$ cat src/rtl/mac_pkg.sv
// Shared types and default widths for the framed multiply-accumulate sequencer.
package mac_pkg;
  typedef enum logic [1:0] {IDLE, CLR, RUN, DONE} state_t;

  localparam int DW_DEF = 4;
  localparam int AW_DEF = 8;
  localparam int LW_DEF = 4;
endpackage

$ cat src/rtl/mac_acc.sv
// Multiply-accumulate register: unsigned DWxDW product added into an AW-bit wrapping accumulator.
module mac_acc
  import mac_pkg::*;
#(
  parameter int DW = DW_DEF,
  parameter int AW = AW_DEF
) (
  input  logic          clk,
  input  logic          rst,
  input  logic          clr,
  input  logic          en,
  input  logic [DW-1:0] a,
  input  logic [DW-1:0] b,
  output logic [AW-1:0] acc,
  output logic          carry
);

  logic [2*DW-1:0] prod;
  logic [AW:0]     sum;

  // One extra bit on top of the accumulator exposes the carry out of the wrap.
  function automatic logic [AW:0] wrap_add(input logic [AW-1:0] x, input logic [2*DW-1:0] p);
    return {1'b0, x} + (AW+1)'(p);
  endfunction

  always_comb begin
    prod  = (2*DW)'(a) * (2*DW)'(b);
    sum   = wrap_add(acc, prod);
    carry = sum[AW];
  end

  always_ff @(posedge clk) begin
    if (rst || clr) begin
      acc <= '0;
    end else if (en) begin
      acc <= sum[AW-1:0];
    end
  end

endmodule

$ cat src/rtl/mac_seq_ctrl.sv
// Job sequencer: frames len operand pairs through mac_acc and presents the result under a handshake.
module mac_seq_ctrl
  import mac_pkg::*;
#(
  parameter int DW = DW_DEF,
  parameter int AW = AW_DEF,
  parameter int LW = LW_DEF
) (
  input  logic          clk,
  input  logic          rst,
  input  logic          start,
  input  logic [LW-1:0] len,
  output logic          busy,
  input  logic          in_valid,
  output logic          in_ready,
  input  logic [DW-1:0] a,
  input  logic [DW-1:0] b,
  output logic          out_valid,
  input  logic          out_ready,
  output logic [AW-1:0] mac_out,
  output logic          ovf
);

  state_t        state, state_nxt;
  logic [LW-1:0] cnt, len_q;
  logic          clr, en, last, carry;

  assign last = (cnt == len_q - LW'(1));

  always_comb begin
    state_nxt = state;
    busy      = 1'b1;
    in_ready  = 1'b0;
    out_valid = 1'b0;
    clr       = 1'b0;
    en        = 1'b0;
    unique case (state)
      IDLE: begin
        busy = 1'b0;
        if (start) begin
          // A zero-length job skips straight to DONE, clearing on the same edge.
          if (len == '0) begin
            state_nxt = DONE;
            clr       = 1'b1;
          end else begin
            state_nxt = CLR;
          end
        end
      end
      CLR: begin
        clr       = 1'b1;
        state_nxt = RUN;
      end
      RUN: begin
        in_ready = 1'b1;
        en       = in_valid;
        if (in_valid && last) state_nxt = DONE;
      end
      DONE: begin
        out_valid = 1'b1;
        if (out_ready) state_nxt = IDLE;
      end
      default: state_nxt = IDLE;
    endcase
  end

  always_ff @(posedge clk) begin
    if (rst) begin
      state <= IDLE;
      cnt   <= '0;
      len_q <= '0;
      ovf   <= 1'b0;
    end else begin
      state <= state_nxt;
      if (state == IDLE && start) begin
        len_q <= len;
        cnt   <= '0;
      end else if (en) begin
        cnt <= cnt + LW'(1);
      end
      if (clr) begin
        ovf <= 1'b0;
      end else if (en) begin
        ovf <= ovf | carry;
      end
    end
  end

  mac_acc #(
    .DW(DW),
    .AW(AW)
  ) u_acc (
    .clk  (clk),
    .rst  (rst),
    .clr  (clr),
    .en   (en),
    .a    (a),
    .b    (b),
    .acc  (mac_out),
    .carry(carry)
  );

endmodule

$ cat config.mk
export PLATFORM = ihp-sg13g2
export DESIGN_NAME = mac_seq_ctrl
export DESIGN_NICKNAME = d
export VERILOG_FILES = /design/src/rtl/mac_pkg.sv /design/src/rtl/mac_acc.sv /design/src/rtl/mac_seq_ctrl.sv
export SDC_FILE = /design/constraint.sdc
export NUM_CORES = 1
export LEC_CHECK = 0
export ABC_CLOCK_PERIOD_IN_PS = 2900
export BUFFER_PORTS_ARGS = -buffer_cell sg13g2_buf_2
export CAP_MARGIN = 20
export CORE_ASPECT_RATIO = 1.2
export CORE_MARGIN = 25
export CORE_UTILIZATION = 61
export DETAILED_ROUTE_END_ITERATION = 16
export GPL_TIMING_DRIVEN = 1
export HOLD_SLACK_MARGIN = 0.08
export PLACE_DENSITY = 0.83
export SYNTH_ARGS = -nofsm -noshare
export SYNTH_HDL_FRONTEND = slang
export SYNTH_HIERARCHICAL = 1
export SYNTH_SLANG_ARGS = --single-unit
$ cat constraint.sdc
create_clock -name clk -period 2.9 [get_ports clk]
set_input_delay 0.58 -clock clk [delete_from_list [all_inputs] [get_ports clk]]
set_output_delay 0.58 -clock clk [all_outputs]
set_load 0.03 [all_outputs]
==> impl_metrics.yaml, run 1 <==
cells_and_area:
  finalInstanceArea_um2: 4440
  fill_cells: 328
  antenna-diode-count: 0
  drive_above_1_share_pct: 13.9
  final_cell_mix: "buf_2 (31), nor2_1 (29), nand2_1 (27), o21ai_1 (24), nand3_1 (22)"
  layout_commonest_cell: "buf_2"
  final_core_util_pct: 73.2
  nets: 399
  area.growth.synth_to_final_pct: 11.9
  stdcell_count: 381
die:
  core_um2: 6070
  tap_cells: 0
  start_util_pct: 65.4
  fp.dieArea_um2: 17100
  pin_count: 29
  rows: 22
  die_h_um: 138
  die_x_um: 124
routing:
  detail_route.wl_per_cell_um: 19.8
  wirelength_mm: 7.53
  wl_metal4_um: 207
  firstDrtPassIters: 4
  metal2Wirelength_mm: 4.24
  wl_metal3_mm: 3.09
  ant_nets: 0
  drt_iter0_drc: 178
  num_vias: 2321
  avgViaCountPerCell: 6.09
  drc: 0
placed_design:
  dpl_cell_area_um2: 4360
  dp.cells: 375
  io_buffers: 28
  dp_slack_ns: 0.0520
  globalplace.congestion: 0.529
  dp_hpwl_mm: 6.14
sta:
  rsz0062_at_grt: "false"
  finalSetupViolCount: 0
  hold_viol_final: 0
  worstMarginPinSlew_ns: 0.400
  relSlewSlack_pct: 84.1
  fmax_ghz: 0.374
  min_period_ns: 2.67
  worst_slack_ns: 0.228
  final-max-slew-violation-count: 0
  tns_ns: 0
  drv_fanout: 0
  fin_crit_sh_pct: 92.1
  clock_skew_ns: 0.00238
synth:
  ys_types: 35
  synth_warnings: 4
  ys_ff_latch: 19
  synth_top_flop_cell: "dfrbpq_1"
  syn_avg_cell_area_um2: 12.5
  syn_area_um2: 3970
  syn_inst: 318
  synth-seq-area-share_pct: 23.5
grt:
  grt_pass1_vias: 2232
  grt_start_max_net_pins: 9
  grt_first_pass_wirelength_mm: 12.6
  grt.overflow.total: 0
  antenna_found_initial: 0
  track_usage_pct: 6.10
clock_network:
  cts_made_buffers: 5
  ctsLongestPathBuffers: 2
  cts_resized: 0
  clk_pin_slew_ns: 0.04
  cts_setup_buffers: 0
  hold_buffers: 0
  clock_sink_count: 19
  cts_tree: "done"
  cts_root_buf: "buf_4"
  h-tree-depth: 2
  clock_latency_ns: 0.18
status:
  outcome: "complete, no violations"
setup_path:
  r2r_start: "u_acc/acc[0]"
  critPathMaxStageDelay_ns: 0.29
  path_max_fanout: 8
  cp.required_ns: 2.96
  critPathKind: "input port to flop"
  critPathCaptureType: "flop"
  cp_cell_sequence: "buf_2 > buf_1 > a22oi_1 > o21ai_1 > nand2_1 > mux2_1 > a221oi_1 > nor2_2 > a221oi_1 > nand3_1 > a221oi_1 > nand2_1 > o21ai_1 > nand2_1 > a21oi_1 > nor3_1"
  critical_path.startpoint_type: "input port"
  cp.arrival_ns: 2.74
  critical_path.startpoint: "b[1]"
  crit_family: "compound AO/OA/AOI/OAI gates"
  cp.buffers_inverters: 2
  crit_slowest_cell: "o21ai_1"
power:
  cellPowerDensity_nw_per_um2: 152
  p_leak_uw: 0.116
  ir_drop_v: 0.00208
hold_path:
  hold_class: "flop to flop"
  hp-start: "ovf"
job:
  maxCapViolCount: 0
through the flow:
step                hold slack [ns]  power (uW)
finish                        0.296         674
CTS                           0.300         676
floorplan                     0.281         514
detailed placement            0.289         555
global route                  0.313         707
global placement              0.290         552
routing by layer:
layer | share of wire, % | track usage, %
Metal4 | 2.7 | 0
Metal5 | 0 | 0
Metal2 | 56 | 16.6
Metal3 | 41 | 8.70
flip-flops by register name, indices dropped and copies added (netlist names):
name / flops
u_acc/acc: 8
cnt: 4
len_q: 4
state: 2
ovf: 1
report_power, final:
part / internal, uW / switching [uW] / total [uW]
clock network: 64.2 / 54.9 / 119
logic: 74.6 / 108 / 183
registers: 366 / 6.33 / 373
total: 505 / 169 / 674
cell families after synthesis:
logic type      Yosys count  synth area share, %
simple gates            161                 37.1
flops                    19                 23.5
mux                      11                 5.03
xor+xnor                 25                 9.15
buf+inv                  30                 6.45
compound gates           70                 18.5
other cells               2                0.366
final timing paths:
check	to	depth (start not counted)	slack, ns
setup / recovery	ovf	16	0.23
hold / removal	ovf	2	0.30
hold reg to reg	ovf	2	0.30
setup reg to reg	ovf	14	0.69
Yosys cell counts, drive strengths merged, types with 5 or more instances:
cell type | n | share of area, %
nor2b | 7 | 1.7
mux2 | 11 | 5.0
a22oi | 11 | 3.0
a21o | 8 | 2.6
nor4 | 5 | 1.9
nand3b | 6 | 1.9
nand2 | 36 | 7.4
nand2b | 10 | 2.3
xor2 | 7 | 2.6
inv | 21 | 2.9
nand3 | 22 | 5.0
buf | 9 | 3.5
nor3 | 9 | 2.1
dfrbpq | 19 | 23
and2 | 13 | 3.0
o21ai | 24 | 5.5
xnor2 | 18 | 6.6
a221oi | 8 | 2.9
nand4 | 9 | 2.5
a21oi | 19 | 4.5
or2 | 9 | 2.1
nor2 | 31 | 5.9
worst reg2reg max path, delay by kind of cell (launching register included):
kind,cells,stage delay [ns]
AO/OA/AOI/OAI,7,0.93
flip-flops,1,0.26
AND/OR/NAND/NOR,7,0.89
layout make-up:
class                   count  area (um^2)  share of cell area, %
repair buffers             49          412                   9.27
tie cells                  19          138                   3.10
multi-input cells         267         2770                   62.3
clock buffers               5         72.6                   1.63
inverters                  21          116                   2.61
flip-flops and latches     19          931                   21.0
clock inverters             1         5.44                  0.123
No activity file was read; power rests on OpenSTA's default activity.
==> inputs of run 2 (changes only) <==
--- a/config.mk
+++ b/config.mk
@@ -15,6 +15,7 @@
 export GPL_TIMING_DRIVEN = 1
 export HOLD_SLACK_MARGIN = 0.08
 export PLACE_DENSITY = 0.83
+export RECOVER_POWER = 25
 export SYNTH_ARGS = -nofsm -noshare
 export SYNTH_HDL_FRONTEND = slang
 export SYNTH_HIERARCHICAL = 1
==> run 2 against run 1 <==
  * Count of clock-buffer cells in the layout unchanged
  * Sequential power about the same
  * First-iteration DRC count increased by 1.1%
  * Register-to-register slack about the same
  * Sequential share of layout area about the same
  * Flip-flop and latch count unchanged
  * Largest power group unchanged
==> impl_metrics.yaml, run 2 (synthesized netlist as in run 1, its figures left out) <==
clock_network:
  clock_latency_ns: 0.18
  ctsLongestPathBuffers: 2
  h-tree-depth: 2
  cts_tree: "done"
  clk_pin_slew_ns: 0.04
  cts_resized: 0
  cts_made_buffers: 5
  cts_setup_buffers: 0
  clock_sink_count: 19
  cts_root_buf: "buf_4"
  hold_buffers: 0
routing:
  wirelength_mm: 7.52
  detail_route.wl_per_cell_um: 19.7
  drc: 0
  ant_nets: 0
  drt_iter0_drc: 180
  num_vias: 2320
  avgViaCountPerCell: 6.09
  firstDrtPassIters: 4
sta:
  drv_fanout: 0
  worstMarginPinSlew_ns: 0.400
  final-max-slew-violation-count: 0
  fin_crit_sh_pct: 91.9
  clock_skew_ns: 0.00241
  min_period_ns: 2.66
  hold_viol_final: 0
  tns_ns: 0
  relSlewSlack_pct: 84.1
  finalSetupViolCount: 0
  rsz0062_at_grt: "false"
  fmax_ghz: 0.375
die:
  start_util_pct: 65.4
  fp.dieArea_um2: 17100
  tap_cells: 0
  pin_count: 29
  core_um2: 6070
  rows: 22
  die_h_um: 138
  die_x_um: 124
setup_path:
  critical_path.startpoint: "b[1]"
  r2r_start: "u_acc/acc[0]"
  r2r_setup_slack_ns: 0.69
  critPathMaxStageDelay_ns: 0.29
  cp.required_ns: 2.96
  cp.arrival_ns: 2.73
  crit_slowest_cell: "o21ai_1"
  path_max_fanout: 8
  critical_path.startpoint_type: "input port"
  critPathCaptureType: "flop"
  cp_cell_sequence: "buf_2 > buf_1 > a22oi_1 > o21ai_1 > nand2_1 > mux2_1 > a221oi_1 > nor2_2 > a221oi_1 > nand3_1 > a221oi_1 > nand2_1 > o21ai_1 > nand2_1 > a21oi_1 > nor3_1"
  critPathKind: "input port to flop"
cells_and_area:
  final_cell_mix: "nor2_1 (29), buf_2 (29), nand2_1 (28), o21ai_1 (24), nand3_1 (22)"
  nets: 399
  antenna-diode-count: 0
  fill_cells: 328
  largest_reg_flops: 8
  drive_above_1_share_pct: 13.1
  largest_register: "u_acc/acc"
  multiInputGateArea_um2: 2760
  register_area_um2: 931
  finalInstanceArea_um2: 4430
  area.growth.synth_to_final_pct: 11.8
  reg_top3: "u_acc/acc: 8 flops, cnt: 4 flops, len_q: 4 flops"
grt:
  antenna_found_initial: 0
  track_usage_pct: 6.10
  grt_pass1_vias: 2232
  grt.overflow.total: 0
  grt_first_pass_wirelength_mm: 12.6
  grt_start_max_net_pins: 9
placed_design:
  io_buffers: 28
  dpl_cell_area_um2: 4360
  globalplace.congestion: 0.529
  dp_hpwl_mm: 6.14
hold_path:
  hp-start: "ovf"
  hold_class: "flop to flop"
power:
  ir_drop_v: 0.00207
  cellPowerDensity_nw_per_um2: 152
  p_leak_uw: 0.117
job:
  maxCapViolCount: 0
status:
  outcome: "complete, no violations"
run 2: cell type report:
class,instances,share of cell area (%)
Timing Repair Buffer,49,9.21
Sequential cell,19,21.0
Clock buffer,5,1.64
Inverter,21,2.62
Tie cell,19,3.11
Multi-Input combinational cell,267,62.3
Clock inverter,1,0.123
run 2: path summary, 6_finish.rpt:
kind / to / cells after the start
worst max-delay path: ovf / 16
worst min-delay path: ovf / 2
worst min register to register: ovf / 2
worst max register to register: ovf / 14
run 2: per-stage QoR:
| step | setup WS [ns] | std cells | util [%] | hold WS [ns] | power (uW) |
|---|---|---|---|---|---|
| global route | 0.00530 | 381 | 73.1 | 0.312 | 707 |
| global placement | 0.171 | 375 | 71.9 | 0.290 | 552 |
| detailed placement | 0.0520 | 375 | 71.9 | 0.289 | 555 |
| floorplan | 0.339 | 335 | - | 0.281 | 514 |
| CTS | 0.250 | 381 | 73.2 | 0.300 | 676 |
| finish | 0.236 | 381 | 73.1 | 0.297 | 673 |
run 2: where the power goes:
group / internal, uW / total (uW) / switching [uW]
Combinational: 74.3 / 182 / 107
Clock: 64.2 / 119 / 54.7
Sequential: 366 / 373 / 6.34
Total: 505 / 673 / 168
run 2: per-layer routing:
metal | part of all wire [%] | vias up | global-route usage (%) | wire [um]
Metal5 | 0 | - | 0 | 0
Metal4 | 3.0 | 0 | 0 | 227
Metal3 | 41 | 54 | 8.70 | 3090
Metal2 | 56 | 1034 | 16.6 | 4210
Metal1 | - | 1232 | - | -
run 2: worst max-delay path: cells and delay by family:
family                 cells  cell delay, ns
buffers and inverters      2            0.23
AOI/OAI and AO/OA          7            1.16
and+or+nand+nor            6            0.62
muxes                      1            0.14
==> inputs of run 3 (changes only) <==
--- a/config.mk
+++ b/config.mk
@@ -10,13 +10,12 @@
 export CAP_MARGIN = 20
 export CORE_ASPECT_RATIO = 1.2
 export CORE_MARGIN = 25
-export CORE_UTILIZATION = 61
+export CORE_UTILIZATION = 60
 export DETAILED_ROUTE_END_ITERATION = 16
 export GPL_TIMING_DRIVEN = 1
 export HOLD_SLACK_MARGIN = 0.08
-export PLACE_DENSITY = 0.83
+export PLACE_DENSITY = 0.82
 export RECOVER_POWER = 25
 export SYNTH_ARGS = -nofsm -noshare
 export SYNTH_HDL_FRONTEND = slang
-export SYNTH_HIERARCHICAL = 1
 export SYNTH_SLANG_ARGS = --single-unit
==> run 3 against run 2 <==
  * Sequential power hardly changed
  * First-iteration DRC count is 0.56% higher
  * Count of clock-buffer cells in the layout stayed put
  * Critical path type unchanged
==> impl_metrics.yaml, run 3 <==
cells_and_area:
  area.growth.synth_to_final_pct: 11.2
  largest_register: "u_acc.acc"
  final_core_util_pct: 70.5
  reg_top3: "u_acc.acc: 8 flops, cnt: 4 flops, len_q: 4 flops"
  nets: 384
  largest_reg_flops: 8
  drive_above_1_share_pct: 10.1
  antenna-diode-count: 0
  final_cell_mix: "nand2_1 (35), nor2_1 (32), o21ai_1 (28), buf_2 (25), buf_1 (25)"
  layout_commonest_cell: "nand2_1"
sta:
  finalSetupViolCount: 0
  worstMarginPinSlew_ns: 0.348
  clock_skew_ns: 0.00225
  hold_viol_final: 0
  min_period_ns: 2.69
  fmax_ghz: 0.372
  rsz0062_at_grt: "false"
  relSlewSlack_pct: 86.1
  final-max-slew-violation-count: 0
  fin_crit_sh_pct: 92.7
  drv_fanout: 0
  tns_ns: 0
synth:
  synth_top_cell_by_area: "dfrbpq_1"
  syn_area_um2: 3800
  synth_top_flop_cell: "dfrbpq_1"
  syn_inst: 309
  synth_common_cells: "nand2_1 (35), nor2_1 (32), o21ai_1 (28)"
  synthMostInstantiatedCell: "nand2_1"
  synth_warnings: 1
  synthTopCellsByArea: "dfrbpq_1 (25%), xnor2_1 (7.3%), nand2_1 (6.7%)"
  syn_avg_cell_area_um2: 12.3
  synth_top_cell_area_share_pct: 24.5
  ys_ff_latch: 19
  synth-seq-area-share_pct: 24.5
  ys_types: 34
setup_path:
  path_max_fanout: 7
  critPathCaptureType: "flop"
  critPathKind: "input port to flop"
  critical_path.startpoint_type: "input port"
  cp.arrival_ns: 2.76
  cp.required_ns: 2.97
placed_design:
  globalplace.congestion: 0.493
  io_buffers: 28
  dp_hpwl_mm: 6.24
clock_network:
  clock_latency_ns: 0.18
  clk_pin_slew_ns: 0.04
  cts_setup_buffers: 0
  h-tree-depth: 2
  cts_tree: "done"
  ctsLongestPathBuffers: 2
  cts_resized: 0
  cts_made_buffers: 5
  hold_buffers: 0
  clock_sink_count: 19
  cts_root_buf: "buf_4"
die:
  fp.dieArea_um2: 16800
  tap_cells: 0
  start_util_pct: 63.4
  die_x_um: 123
  core_um2: 5990
  die_h_um: 137
  pin_count: 29
  rows: 22
routing:
  detail_route.wl_per_cell_um: 20.7
  drt_iter0_drc: 181
  drc: 0
  num_vias: 2234
  wl_metal3_mm: 2.88
  ant_nets: 0
  wirelength_mm: 7.58
  wl_metal4_um: 575
  metal2Wirelength_mm: 4.13
  avgViaCountPerCell: 6.10
  firstDrtPassIters: 4
power:
  p_leak_uw: 0.123
  p_int_uw: 495
  p_switching_uw: 164
  pwr-share-clk_pct: 18.8
  ir_drop_v: 0.00280
  pwr-share-seq_pct: 56.5
  switching_share_pct: 24.9
  cellPowerDensity_nw_per_um2: 156
  p_comb_share_pct: 24.7
hold_path:
  hold_class: "flop to flop"
grt:
  grt_first_pass_wirelength_mm: 12.5
  grt_pass1_vias: 2123
  grt_start_max_net_pins: 9
  antenna_found_initial: 0
  track_usage_pct: 6.15
  grt.overflow.total: 0
job:
  maxCapViolCount: 0
status:
  outcome: "complete, no violations"
-- run 3: cell count changes in the layout (fill, tap and decap cells not counted), sizes merged, moves of 3 or more --
cell,delta
a21oi,+4
and2,+4
inv,-10
mux2,-6
nand2b,-3
nand3,-9
nand4,-7
nor3,+3
o21ai,+4
or3,+3
xor2,+3
-- run 3: critical path, stage by stage --
cell and delay, ns:
buf_2 0.08, buf_1 0.15, a22oi_1 0.10, o21ai_1 0.26
nand2_1 0.11, mux2_2 0.17, a221oi_1 0.15, nor3_1 0.08
nor4_2 0.31, a21o_1 0.21, a221oi_1 0.13, o21ai_1 0.14
nand3_1 0.11, mux2_1 0.15
-- run 3: kinds of logic after synthesis --
logic type / share of synthesized area, %
AND/OR/NAND/NOR: 34.3
AO/OA/AOI/OAI: 20.8
XOR/XNOR: 11.1
buffers and inverters: 6.64
flip-flops: 24.5
multiplexers: 2.48
other: 0.191
-- run 3: final timing paths --
kind,end,slack (ns),depth (start not counted),startpoint
setup / recovery,u_acc.acc[7],0.21,14,a[2]
hold / removal,len_q[0],0.33,2,len_q[0]
setup reg to reg,u_acc.acc[7],0.82,11,u_acc.acc[2]
hold reg to reg,len_q[0],0.33,2,len_q[0]
-- run 3: stage by stage --
stage	cell area (um^2)	instances	power (uW)	hold WS (ns)	setup WS [ns]
after floorplan	3930	327	500	0.288	0.423
after global placement	4150	360	532	0.300	0.233
after detailed placement	4150	360	537	0.318	0.0787
after CTS	4230	366	661	0.329	0.266
after global routing	4220	366	691	0.354	0.0714
final	4220	366	659	0.335	0.211
-- run 3: area by class of cell --
class                      count  area (um^2)
multi-input combinational    261         2610
fill                         337         1770
sequential                    19          931
timing repair buffer          50          408
tie                           19          138
clock buffer                   5         72.6
inverter                      11         59.9
clock inverter                 1         5.44
-- run 3: per-layer routing --
| metal | up-vias | GRT usage (%) | share of wire [%] |
|---|---|---|---|
| Metal1 | 1176 | - | - |
| Metal4 | 0 | 0 | 7.6 |
| Metal2 | 959 | 17.3 | 54 |
| Metal5 | - | 0 | 0 |
| Metal3 | 99 | 8.40 | 38 |
-- run 3: power by group through the flow --
stage               Combinational (uW)  Sequential, uW  Clock [uW]
finish                             163             373         124
global route                       182             373         136
CTS                                162             372         127
detailed placement                 161             377           0
global placement                   156             376           0
floorplan                          123             377           0
